==> config.mk <==
export PLATFORM = asap7
export DESIGN_NAME = fetch_inst_queue
export DESIGN_NICKNAME = d
export VERILOG_FILES = /design/src/rtl/fetch_inst_queue.sv
export SDC_FILE = /design/constraint.sdc
export NUM_CORES = 1
export LEC_CHECK = 0
export ABC_CLOCK_PERIOD_IN_PS = 290
export BUFFER_PORTS_ARGS = -buffer_cell BUFx2_ASAP7_75t_R
export CAP_MARGIN = 20
export CORE_UTILIZATION = 55
export CORNER = BC
export DETAILED_ROUTE_END_ITERATION = 8
export HOLD_SLACK_MARGIN = 5.0
export PLACE_DENSITY = 0.78
export SYNTH_ARGS = -nofsm -noshare
export SYNTH_HDL_FRONTEND = slang
export SYNTH_SLANG_ARGS = --single-unit
export TNS_END_PERCENT = 30
==> constraint.sdc <==
# times in ps, capacitances in fF
create_clock -name clk -period 290 [get_ports clk]
set_input_delay 29 -clock clk [delete_from_list [all_inputs] [get_ports clk]]
set_output_delay 29 -clock clk [all_outputs]
set_load 2 [all_outputs]
==> src/rtl/fetch_inst_queue.sv <==
`default_nettype none
// ============================================================================
// fetch_inst_queue : circular instruction FIFO between fetch and dual decode
// Revision: 1.0
// ============================================================================
module fetch_inst_queue #(
  parameter  int DEPTH = 8,
  localparam int PTR_W = $clog2(DEPTH)
) (
  input  logic        clk,
  input  logic        rst,
  input  logic        flush_i,
  input  logic        in_valid_i,
  input  logic [31:0] in_pc_i,
  input  logic        in_fsc_i,
  input  logic [63:0] in_inst_i,
  output logic        ready_o,
  output logic [1:0]  out_valid_o,
  output logic [31:0] out0_pc_o,
  output logic [31:0] out0_inst_o,
  output logic [31:0] out1_pc_o,
  output logic [31:0] out1_inst_o,
  input  logic [1:0]  deq_cnt_i
);

  logic [PTR_W-1:0] head_q, head_d;
  logic [PTR_W-1:0] tail_q, tail_d;
  logic [PTR_W:0]   count_q, count_d;
  logic [31:0]      mem_pc_q   [DEPTH];
  logic [31:0]      mem_inst_q [DEPTH];

  logic [31:0]      w_base_pc;
  logic             w_accept;
  logic [1:0]       w_enq_n;
  logic [1:0]       w_deq_req;
  logic [1:0]       w_deq_avail;
  logic [1:0]       w_deq_eff;
  logic [PTR_W-1:0] w_head_p1;
  logic [PTR_W-1:0] w_tail_p1;

  // ready looks only at the registered count to stay off the decode path
  assign ready_o     = (count_q <= (PTR_W+1)'(DEPTH - 2));
  assign out_valid_o = {(count_q >= (PTR_W+1)'(2)), (count_q != '0)};

  always_comb begin
    w_base_pc   = {in_pc_i[31:3], 3'b000};
    w_accept    = in_valid_i & ready_o & ~flush_i;
    w_enq_n     = w_accept ? (in_fsc_i ? 2'd1 : 2'd2) : 2'd0;
    w_deq_req   = (deq_cnt_i == 2'd3) ? 2'd2 : deq_cnt_i;
    w_deq_avail = (count_q >= (PTR_W+1)'(2)) ? 2'd2 : count_q[1:0];
    w_deq_eff   = (w_deq_req > w_deq_avail) ? w_deq_avail : w_deq_req;
    w_head_p1   = head_q + PTR_W'(1);
    w_tail_p1   = tail_q + PTR_W'(1);

    head_d  = head_q + PTR_W'(w_deq_eff);
    tail_d  = tail_q + PTR_W'(w_enq_n);
    count_d = count_q + (PTR_W+1)'(w_enq_n) - (PTR_W+1)'(w_deq_eff);
    if (flush_i) begin
      head_d  = '0;
      tail_d  = '0;
      count_d = '0;
    end
  end

  always_ff @(posedge clk or posedge rst) begin
    if (rst) begin
      head_q  <= '0;
      tail_q  <= '0;
      count_q <= '0;
    end else begin
      head_q  <= head_d;
      tail_q  <= tail_d;
      count_q <= count_d;
    end
  end

  // Storage carries no reset; outputs are masked by the valid count instead
  always_ff @(posedge clk) begin
    if (w_accept) begin
      if (in_fsc_i) begin
        mem_pc_q[tail_q]   <= w_base_pc + 32'd4;
        mem_inst_q[tail_q] <= in_inst_i[63:32];
      end else begin
        mem_pc_q[tail_q]      <= w_base_pc;
        mem_inst_q[tail_q]    <= in_inst_i[31:0];
        mem_pc_q[w_tail_p1]   <= w_base_pc + 32'd4;
        mem_inst_q[w_tail_p1] <= in_inst_i[63:32];
      end
    end
  end

  always_comb begin
    out0_pc_o   = out_valid_o[0] ? mem_pc_q[head_q]      : 32'd0;
    out0_inst_o = out_valid_o[0] ? mem_inst_q[head_q]    : 32'd0;
    out1_pc_o   = out_valid_o[1] ? mem_pc_q[w_head_p1]   : 32'd0;
    out1_inst_o = out_valid_o[1] ? mem_inst_q[w_head_p1] : 32'd0;
  end

  a_deq_within_count: assert property (
    @(posedge clk) disable iff (rst) !flush_i |-> (w_deq_req <= w_deq_avail)
  );

endmodule
`default_nettype wire

==> metrics.md, run 1 <==
| Metric | Value |
|---|---|
| Crit Path Class | `flop to primary output` |
| Via count | `38.4k` |
| CTS sink count | `506` |
| Normalized max-slew margin | `60.5%` |
| Worst skew pair latency | `79 ps` |
| Post-layout util | `64.5%` |
| Ys flop type | `DFFHQNx1` |
| Slowest CP cell | `OA211x2` |
| Asr flop ratio synth | `1.98%` |
| Final Hold Violating Endpoints | `0` |
| Clock transition at path regs | `18 ps` |
| Clock share of power | `11.8%` |
| Syn Std Cell Area | `442 um^2` |
| Worst path max stage delay | `59 ps` |
| Comb pwr share | `61.3%` |
| FILL cells | `3,924` |
| Status | `finished, violations left` |
| Routed WL | `13.2 mm` |
| Pwr Total | `18.1 mW` |
| Core area | `795 um^2` |
| Crit path arrival time | `315 ps` |
| Detailed Route Iter0 Violations | `992` |
| N_diodes | `0` |
| Crit-path max FO | `52` |
| Fin crit share | `119%` |
| NetSw | `6.65 mW` |
| Cell family contributing the most delay on the critical path | `compound AO/OA/AOI/OAI gates` |
| Nets | `4,225` |
| Number of I/O port buffers | `226` |
| Largest net degree at the start of global routing | `98` |
| Max Root-Sink Buffers | `3` |
| Area of the multi-input gates | `255 um^2` |
| Synth-to-layout area growth | `16.1%` |
| Vias in the first global route | `32.8k` |
| Mapped Cells | `3,708` |
| Switching share of power | `36.7%` |
| CTS tree | `done` |
| Routability cong. | `0.594` |
| FP Rows | `104` |
| Total of max-cap violations | `0` |
| M2 WL | `4.05 mm` |
| Worst VDD drop | `16,700 uV` |
| Max Clk Rate | `2900 MHz` |
| First-pass GRT wire length | `18.9 mm` |
| Buf/Inv on CP | `3` |
| Remaining antenna violation count after routing | `0` |
| Width of the die | `30.3 um` |
| Yosys warnings | `1` |
| Initial Utilization | `55.6%` |
| FF+latch area | `148 um^2` |
| Layout Cell Area excl Fill | `512 um^2` |
| Worst Path Required | `261 ps` |
| Internal | `11.5 mW` |
| Flops & latches, synth | `506` |
| Slew @ Worst Pin | `126 ps` |
| Vert. Die Dim | `30.3 um` |
| Failing checks | `negative setup slack` |
| GR Util All Layers | `16.2%` |
| Routed wire length per instance | `3.00 um` |
| Critical Path, Cell by Cell | `BUFx6f, BUFx6f, OA211x2, AO21x1, OA211x2, BUFx3` |
| WL M4 | `2.30 mm` |
| Clock skew | `10.4 ps` |
| P_leak | `370 nW` |
| Vias per cell | `8.72` |
| Pwr dens | `35,300 nW/um^2` |
| Setup crit start kind | `flop` |
| Detail Placement HPWL | `7.56 mm` |
| CTS root buf | `BUFx8` |
| CTS Buf Count | `27` |
| Fin Setup TNS | `-4638 ps` |
| Share of cells above drive strength 1 | `43.8%` |
| Final min period | `344 ps` |
| RSZ-0062 raised after global routing | `true` |
| I/O pin count | `234` |
| Die area | `920 um^2` |
| # setup viols final | `124` |
| Hold WS | `5.11 ps` |
| Slew Viols, Final | `0` |
| Syn_area_per_cell | `0.119 um^2` |
| Register area share after synthesis | `33.6%` |
| Synth cell types | `42` |
| Hold Path Class | `primary input to flop` |
| H-tree depth | `1` |
| Setup WS post-layout | `-54.4 ps` |
| Sequential share of power | `26.9%` |
| DP Area | `457 um^2` |
| First-pass iteration count of the detailed router | `6` |
| Grt ovf | `0` |
| CP endpoint kind | `primary output` |
| WL M3 | `6.43 mm` |
| DRC errors left | `0` |
==> repair_timing <==
item | in CTS | in global routing
cloned | 26 | 11
endpoints found under the hold margin | 398 | 0
hold buffers | 271 | 0
setup endpoints to repair | 124 | 132
resized for setup | 257 | 93
pin swaps | 45 | 55
setup buffers | 48 | 18
==> power by group through the flow <==
stage	Sequential (mW)	Clock [mW]	Combinational, mW
after detailed placement	4.95	0	9.36
after floorplan	4.88	0	7.63
final	4.88	2.13	11.1
after global placement	4.94	0	9.31
after CTS	4.86	2.11	10.7
after global routing	4.92	2.18	11.4
==> cell usage in the layout, fill, tap and decap left out, types with 6 or more instances in the layout <==
cell type | synthesis | layout
BUFx16f | 0 | 27
AND2x2 | 168 | 140
TIEHIx1 | 1 | 10
AND3x1 | 75 | 72
NAND2x2 | 0 | 7
AND2x4 | 1 | 29
OA21x2 | 211 | 211
BUFx4f | 3 | 13
BUFx2 | 358 | 400
NAND2x1 | 256 | 249
OAI22x1 | 23 | 23
AO221x1 | 6 | 6
AOI21x1 | 92 | 92
NOR2x1 | 265 | 265
INVx1 | 274 | 268
OR3x1 | 133 | 133
OR2x2 | 99 | 96
AO21x1 | 638 | 638
BUFx12f | 0 | 48
OA22x2 | 19 | 19
BUFx6f | 6 | 102
BUFx3 | 18 | 187
AO21x2 | 10 | 10
DFFASRHQNx1 | 10 | 10
AO32x1 | 10 | 10
XNOR2x2 | 10 | 11
OA222x2 | 71 | 71
INVx3 | 0 | 8
OAI21x1 | 39 | 39
OA211x2 | 394 | 394
DFFHQNx1 | 496 | 496
==> flip-flops by register name, summed over array words and instances, names as in the netlist <==
register / count
count_q: 4
head_q: 3
mem_inst_q: 256
mem_pc_q: 240
tail_q: 3
==> worst paths after layout <==
kind	endpoint	cells after the start	startpoint	slack [ps]
max	out0_pc_o[16]	6	head_q[0]$_DFF_PP0_	-54
min in group asynchronous	count_q[1]$_DFF_PP0_	7	rst	19
max in group asynchronous	count_q[3]$_DFF_PP0_	7	rst	251
min	mem_inst_q[3][17]$_DFFE_PP_	5	in_inst_i[49]	5
min reg2reg	mem_pc_q[5][2]$_SDFFE_PP1P_	1	mem_pc_q[5][2]$_SDFFE_PP1P_	37
max reg2reg	mem_inst_q[7][18]$_DFFE_PP_	10	count_q[1]$_DFF_PP0_	4
==> worst register-to-register path: stages (launching register included) <==
cell and delay, ps:
DFFASRHQNx1 57, BUFx3 24, NOR3x2 14, OR4x2 42, OR5x1 41, BUFx3 26
NOR2x1 28, AOI21x1 8, BUFx2 14, AO21x1 14, BUFx2 13
==> synth_stat cells (2+ instances only) <==
master	count	area, um^2
AO32x1	10	1.17
OA21x2	211	21.5
OAI21x1	39	4.55
FAx1	2	0.408
AND3x1	75	6.56
BUFx4f	3	0.350
OA211x2	394	46.0
AND4x1	3	0.306
OA22x2	19	2.77
AO21x1	638	55.8
DFFASRHQNx1	10	3.79
BUFx2	358	26.1
OAI22x1	23	3.35
OA222x2	71	12.4
OR2x2	99	8.66
NOR2x1	265	23.2
NAND2x1	256	22.4
AOI21x1	92	10.7
AND2x2	168	14.7
OR5x1	4	0.467
BUFx3	18	1.57
INVx1	274	12.0
AO21x2	10	1.02
XNOR2x2	10	1.60
NAND3x1	2	0.321
DFFHQNx1	496	145
OR3x1	133	11.6
AO221x1	6	0.875
BUFx6f	6	0.875
==> layer usage <==
layer	vias to the layer above	track usage [%]	part of all wire, %
M1	13717	-	-
M2	20558	37.5	31
M3	3687	34.1	49
M4	400	4.08	17
M5	19	2.89	3.0
M6	6	0.0202	0.14
M7	-	0	0.061
==> cell type report <==
type	count	area share, %
Tie cell	14	0.119
Multi-Input combinational cell	2541	49.7
Timing Repair Buffer	755	14.8
Clock buffer	40	2.18
Tap cell	261	1.49
Inverter	275	2.40
Sequential cell	506	29.0
Clock inverter	10	0.259
==> logic make-up (layout without fill, tap and decap cells) <==
family / Yosys count / in the layout / share of synthesized area [%]
XOR/XNOR: 11 / 12 / 0.403
adder cells (fa/ha/maj): 2 / 2 / 0.0925
AO/OA/AOI/OAI: 1514 / 1514 / 36.3
flip-flops: 506 / 506 / 33.6
buffers and inverters: 660 / 1080 / 9.27
AND/OR/NAND/NOR: 1013 / 1013 / 20.3
other: 2 / 14 / 0.0198
==> per-stage QoR <==
step           setup slack, ps  instances
2_1_floorplan            -5.50       3720
3_5_place_dp              6.03       3985
5_1_grt                  -57.3       4402
3_3_place_gp              11.5       3985
6_report                 -54.4       4402
4_1_cts                  -40.0       4380
Note: power is estimated with default switching activity, not from simulation.
==> inputs of run 2 (changes only) <==
--- a/config.mk
+++ b/config.mk
@@ -13,6 +13,7 @@
 export DETAILED_ROUTE_END_ITERATION = 8
 export HOLD_SLACK_MARGIN = 5.0
 export PLACE_DENSITY = 0.78
+export RECOVER_POWER = 25
 export SYNTH_ARGS = -nofsm -noshare
 export SYNTH_HDL_FRONTEND = slang
 export SYNTH_SLANG_ARGS = --single-unit
==> metrics.md, run 2 (same netlist as run 1, synthesis figures left out) <==
| Metric | Value |
|---|---|
| Status | `finished, violations left` |
| Failing checks | `negative setup slack` |
| CTS tree | `done` |
| First-pass iteration count of the detailed router | `5` |
| Crit-path max FO | `52` |
| Layout Cell Area excl Fill | `511 um^2` |
| Non-filler instance count after layout | `4,402` |
| Placed cell count | `3,985` |
| Clock transition at path regs | `16 ps` |
| Detailed Route Iter0 Violations | `1,046` |
| Hold Path Class | `primary input to flop` |
| Sequential share of power | `26.9%` |
| Pwr dens | `35,400 nW/um^2` |
| Total of max-cap violations | `0` |
| Comb pwr share | `61.3%` |
| H-tree depth | `1` |
| Max reg flops | `256` |
| Via count | `38.3k` |
| Max Clk Rate | `2900 MHz` |
| Vias in the first global route | `32.8k` |
| Final min period | `345 ps` |
| CTS root buf | `BUFx8` |
| CTS Buf Count | `27` |
| CP endpoint kind | `primary output` |
| Buf/Inv on CP | `3` |
| Remaining antenna violation count after routing | `0` |
| Switching share of power | `36.7%` |
| Commonest non-fill, non-tap cell in the layout | `AO21x1` |
| Post-layout util | `64.4%` |
| Worst path max stage delay | `59 ps` |
| Area of the multi-input gates | `255 um^2` |
| Commonest non-fill, non-tap cells in the layout | `AO21x1 (638), DFFHQNx1 (496), BUFx2 (419)` |
| GR Util All Layers | `16.2%` |
| Worst R2R Setup Slack | `-29 ps` |
| Nets | `4,225` |
| Critical Path, Cell by Cell | `BUFx6f, BUFx6f, OA211x2, AO21x1, OA211x2, BUFx3` |
| Setup crit start kind | `flop` |
| Fin crit share | `119%` |
| Crit Path Class | `flop to primary output` |
| Slew Viols, Final | `0` |
| Detail Placement HPWL | `7.56 mm` |
| I/O pin count | `234` |
| First-pass GRT wire length | `18.9 mm` |
| Crit path arrival time | `316 ps` |
| Cell family contributing the most delay on the critical path | `compound AO/OA/AOI/OAI gates` |
| DP Area | `457 um^2` |
| # setup viols final | `196` |
| Synth-to-layout area growth | `15.8%` |
| Slew @ Worst Pin | `127 ps` |
| Worst Path Required | `261 ps` |
| Grt ovf | `0` |
| RSZ-0062 raised after global routing | `true` |
| Core area | `795 um^2` |
| Vert. Die Dim | `30.3 um` |
| Max Root-Sink Buffers | `3` |
| FP Rows | `104` |
| Final Hold Violating Endpoints | `0` |
| FF+latch area | `148 um^2` |
| Pre-CTS WS | `6.03 ps` |
| Clock skew | `9.36 ps` |
| FILL cells | `3,938` |
| Clock share of power | `11.7%` |
| P_leak | `368 nW` |
| CTS sink count | `506` |
| Slowest CP cell | `OA211x2` |
| Worst skew pair latency | `78 ps` |
| Vias per cell | `8.69` |
| Die area | `920 um^2` |
| Normalized max-slew margin | `60.3%` |
| Width of the die | `30.3 um` |
| N_diodes | `0` |
| Internal | `11.4 mW` |
| Initial Utilization | `55.6%` |
| Largest net degree at the start of global routing | `98` |
| Regs by FF count | `mem_inst_q: 256 flops, mem_pc_q: 240 flops, count_q: 4 flops` |
| Number of I/O port buffers | `226` |
| Setup WS post-layout | `-54.7 ps` |
| NetSw | `6.65 mW` |
| Share of cells above drive strength 1 | `43.8%` |
| Worst VDD drop | `16,500 uV` |
| DRC errors left | `0` |
| Routed wire length per instance | `3.00 um` |
| Routability cong. | `0.594` |
| Largest Register | `mem_inst_q` |
| Routed WL | `13.2 mm` |
## run 2: cell count changes in the layout (fill, tap and decap cells not counted), moves of 2 or more
cell / before / now
AND2x2: 140 / 142
BUFx3: 187 / 175
BUFx2: 400 / 419
BUFx6f: 102 / 94
AND2x4: 29 / 27
## run 2: final cells by class
cell class                      instances  area share, %
Clock inverter                         10          0.259
Sequential cell                       506           29.0
Multi-Input combinational cell       2541           49.8
Tie cell                               14          0.120
Clock buffer                           40           2.19
Inverter                              275           2.40
Tap cell                              261           1.49
Timing Repair Buffer                  755           14.7
## run 2: metal layers
metal  GRT usage (%)  vias up  wire, um
M1                 -    13717         -
M2              37.5    20358      3980
M3              34.1     3794      6450
M4              4.08      370      2380
M5              2.89       10       388
M6            0.0202        4         8
M7                 0        -         7
## run 2: path summary, 6_finish.rpt
path / startpoint / end / cells after the start
setup / recovery: head_q[0]$_DFF_PP0_ / out0_pc_o[16] / 6
setup reg to reg: count_q[1]$_DFF_PP0_ / mem_inst_q[7][10]$_DFFE_PP_ / 10
hold / removal: in_inst_i[62] / mem_inst_q[3][30]$_DFFE_PP_ / 5
hold reg to reg: mem_pc_q[5][2]$_SDFFE_PP1P_ / mem_pc_q[5][2]$_SDFFE_PP1P_ / 1
min in group asynchronous: rst / count_q[1]$_DFF_PP0_ / 7
max in group asynchronous: rst / head_q[2]$_DFF_PP0_ / 7
## run 2: per-stage QoR
step	hold WS, ps	TNS (ps)	power [mW]
2_1_floorplan	27.1	-8.21	12.5
3_3_place_gp	35.8	0	14.2
5_1_grt	3.97	-6550	18.5
6_report	5.45	-5071	18.1
3_5_place_dp	36.1	0	14.3
4_1_cts	5.07	-4084	17.7
## run 2: power groups by stage
stage          registers (mW)  clock network [mW]  logic (mW)
2_1_floorplan            4.88                   0        7.63
3_3_place_gp             4.94                   0        9.31
3_5_place_dp             4.95                   0        9.36
4_1_cts                  4.86                2.11        10.7
5_1_grt                  4.92                2.18        11.4
6_report                 4.88                2.13        11.1
## run 2: timing repair
item / CTS / global route
setup buffers: 48 / 18
gates cloned: 26 / 11
hold endpoints to repair: 398 / 0
setup endpoints to repair: 124 / 132
resized for setup: 257 / 93
hold buffers: 271 / 0
pin swaps: 45 / 55
## run 2: tightest hold or removal path: cells and delay by family
family / cells / cell delay, ps
AOI/OAI and AO/OA: 3 / 41
buffers and inverters: 2 / 28
==> inputs of run 3 (changes only) <==
--- a/config.mk
+++ b/config.mk
@@ -13,7 +13,7 @@
 export DETAILED_ROUTE_END_ITERATION = 8
 export HOLD_SLACK_MARGIN = 5.0
 export PLACE_DENSITY = 0.78
-export RECOVER_POWER = 25
+export RECOVER_POWER = 50
 export SYNTH_ARGS = -nofsm -noshare
 export SYNTH_HDL_FRONTEND = slang
 export SYNTH_SLANG_ARGS = --single-unit
==> metrics.md, run 3 (same netlist as run 1, synthesis figures left out) <==
| Metric | Value |
|---|---|
| Comb pwr share | `61.3%` |
| Commonest non-fill, non-tap cell in the layout | `AO21x1` |
| CTS Buf Count | `27` |
| Grt ovf | `0` |
| Crit-path max FO | `52` |
| Vias in the first global route | `32.8k` |
| # setup viols final | `308` |
| Pwr dens | `35,400 nW/um^2` |
| Fin crit share | `117%` |
| Routed wire length per instance | `3.00 um` |
| Routability cong. | `0.594` |
| Status | `finished, violations left` |
| Clock transition at path regs | `18 ps` |
| DRC errors left | `0` |
| RSZ-0062 raised after global routing | `true` |
| FP Rows | `104` |
| Synth-to-layout area growth | `15.7%` |
| Crit path arrival time | `311 ps` |
| Slowest CP cell | `OA211x2` |
| Failing checks | `negative setup slack` |
| Nets | `4,225` |
| Max Clk Rate | `2940 MHz` |
| Final min period | `340 ps` |
| H-tree depth | `1` |
| Total of max-cap violations | `0` |
| Switching share of power | `36.7%` |
| Die area | `920 um^2` |
| M2 Usage GRT | `37.5%` |
| Fin Setup TNS | `-6113 ps` |
| CP endpoint kind | `primary output` |
| Setup crit start kind | `flop` |
| Routed WL | `13.2 mm` |
| Non-filler instance count after layout | `4,402` |
| Via count | `38.4k` |
| Regs by FF count | `mem_inst_q: 256 flops, mem_pc_q: 240 flops, count_q: 4 flops` |
| Vias per cell | `8.73` |
| Worst path max stage delay | `57 ps` |
| I/O pin count | `234` |
| Final Hold Violating Endpoints | `0` |
| Width of the die | `30.3 um` |
| Largest Register | `mem_inst_q` |
| Pwr Total | `18.1 mW` |
| First-pass GRT wire length | `18.9 mm` |
| CTS sink count | `506` |
| GR Util All Layers | `16.2%` |
| Placed cell count | `3,985` |
| Setup WS post-layout | `-50.3 ps` |
| Core area | `795 um^2` |
| Detailed Route Iter0 Violations | `949` |
| Share of cells above drive strength 1 | `43.7%` |
| FILL cells | `3,956` |
| CTS tree | `done` |
| Cell family contributing the most delay on the critical path | `compound AO/OA/AOI/OAI gates` |
| Critical Path, Cell by Cell | `BUFx6f, BUFx6f, OA211x2, AO21x1, OA211x2, BUFx3` |
| Largest net degree at the start of global routing | `98` |
| Normalized max-slew margin | `61.0%` |
| Max reg flops | `256` |
| Worst Path Required | `261 ps` |
| Layout Cell Area excl Fill | `511 um^2` |
| Max Root-Sink Buffers | `3` |
| P_leak | `367 nW` |
| NetSw | `6.65 mW` |
| Commonest non-fill, non-tap cells in the layout | `AO21x1 (638), DFFHQNx1 (496), BUFx2 (430)` |
| Worst skew pair latency | `79 ps` |
| Remaining antenna violation count after routing | `0` |
| Clock share of power | `11.8%` |
| CTS root buf | `BUFx8` |
| N_diodes | `0` |
| Number of I/O port buffers | `226` |
| Hold Path Class | `primary input to flop` |
| First-pass iteration count of the detailed router | `4` |
| Buf/Inv on CP | `3` |
| Sequential share of power | `26.9%` |
| Slew Viols, Final | `0` |
| Grt M4 use | `4.08%` |
| Worst VDD drop | `15,400 uV` |
| DP Area | `457 um^2` |
| Vert. Die Dim | `30.3 um` |
| Internal | `11.4 mW` |
| Hold WS | `6.31 ps` |
| Clock skew | `11.2 ps` |
| GRT M3 Usage | `34.1%` |
| Slew @ Worst Pin | `125 ps` |
| Detail Placement HPWL | `7.56 mm` |
| Global-route layer with the greatest usage | `M2` |
| Crit Path Class | `flop to primary output` |
| Initial Utilization | `55.6%` |
run 3: changes by cell type in the layout (fill, tap and decap cells not counted):
| cell | before | now |
|---|---|---|
| BUFx3 | 175 | 171 |
| NOR2x2 | 1 | 0 |
| OR4x2 | 1 | 0 |
| NOR2x1 | 265 | 266 |
| BUFx6f | 94 | 85 |
| BUFx4f | 14 | 15 |
| BUFx2 | 419 | 430 |
| OR4x1 | 0 | 1 |
| BUFx5 | 0 | 1 |
run 3: final cells by class:
type	count	area (um^2)	area share, %
clock buffers	40	11.2	2.19
clock inverters	10	1.33	0.260
inverters	275	12.3	2.40
multi-input cells	2541	254	49.8
flip-flops and latches	506	148	29.1
well taps	261	7.61	1.49
tie cells	14	0.612	0.120
repair buffers	755	74.8	14.6
run 3: final timing paths:
kind | start | slack [ps] | depth (start not counted) | endpoint
max | head_q[0]$_DFF_PP0_ | -50 | 6 | out0_pc_o[16]
min | in_inst_i[53] | 6 | 5 | mem_inst_q[3][21]$_DFFE_PP_
max reg2reg | count_q[1]$_DFF_PP0_ | -34 | 10 | mem_inst_q[7][10]$_DFFE_PP_
min reg2reg | mem_pc_q[5][2]$_SDFFE_PP1P_ | 37 | 1 | mem_pc_q[5][2]$_SDFFE_PP1P_
max in group asynchronous | rst | 252 | 7 | head_q[2]$_DFF_PP0_
min in group asynchronous | rst | 18 | 7 | count_q[1]$_DFF_PP0_
run 3: per-layer routing:
layer  part of all wire (%)  wire (um)  vias up
M3                       49       6460     3744
M5                      2.9        384       19
M4                       18       2320      380
M7                    0.053          7        -
M2                       30       4020    20577
M6                     0.14         18        4
M1                        -          -    13717
run 3: per-stage QoR:
step / util [%] / setup slack [ps]
2_1_floorplan: - / -5.50
3_5_place_dp: 57.5 / 6.03
5_1_grt: 64.3 / -55.4
6_report: 64.3 / -50.3
3_3_place_gp: 57.5 / 11.5
4_1_cts: 63.8 / -40.0
run 3: tightest hold or removal path, delay by kind of cell:
family                 cells  cell delay, ps
AO/OA/AOI/OAI              3              41
buffers and inverters      2              28
run 3: what timing repair did:
action,4_1_cts,5_1_grt
gates cloned,26,11
setup buffers,48,18
hold buffers,271,0
endpoints found under the setup margin,124,132
pin swaps,45,55
hold endpoints to repair,398,0
gates resized for setup,257,93
run 3: power groups by stage:
stage | clock (mW) | sequential [mW] | combinational, mW
4_1_cts | 2.11 | 4.86 | 10.7
3_3_place_gp | 0 | 4.94 | 9.31
3_5_place_dp | 0 | 4.95 | 9.36
2_1_floorplan | 0 | 4.88 | 7.63
6_report | 2.13 | 4.87 | 11.1
5_1_grt | 2.18 | 4.92 | 11.4
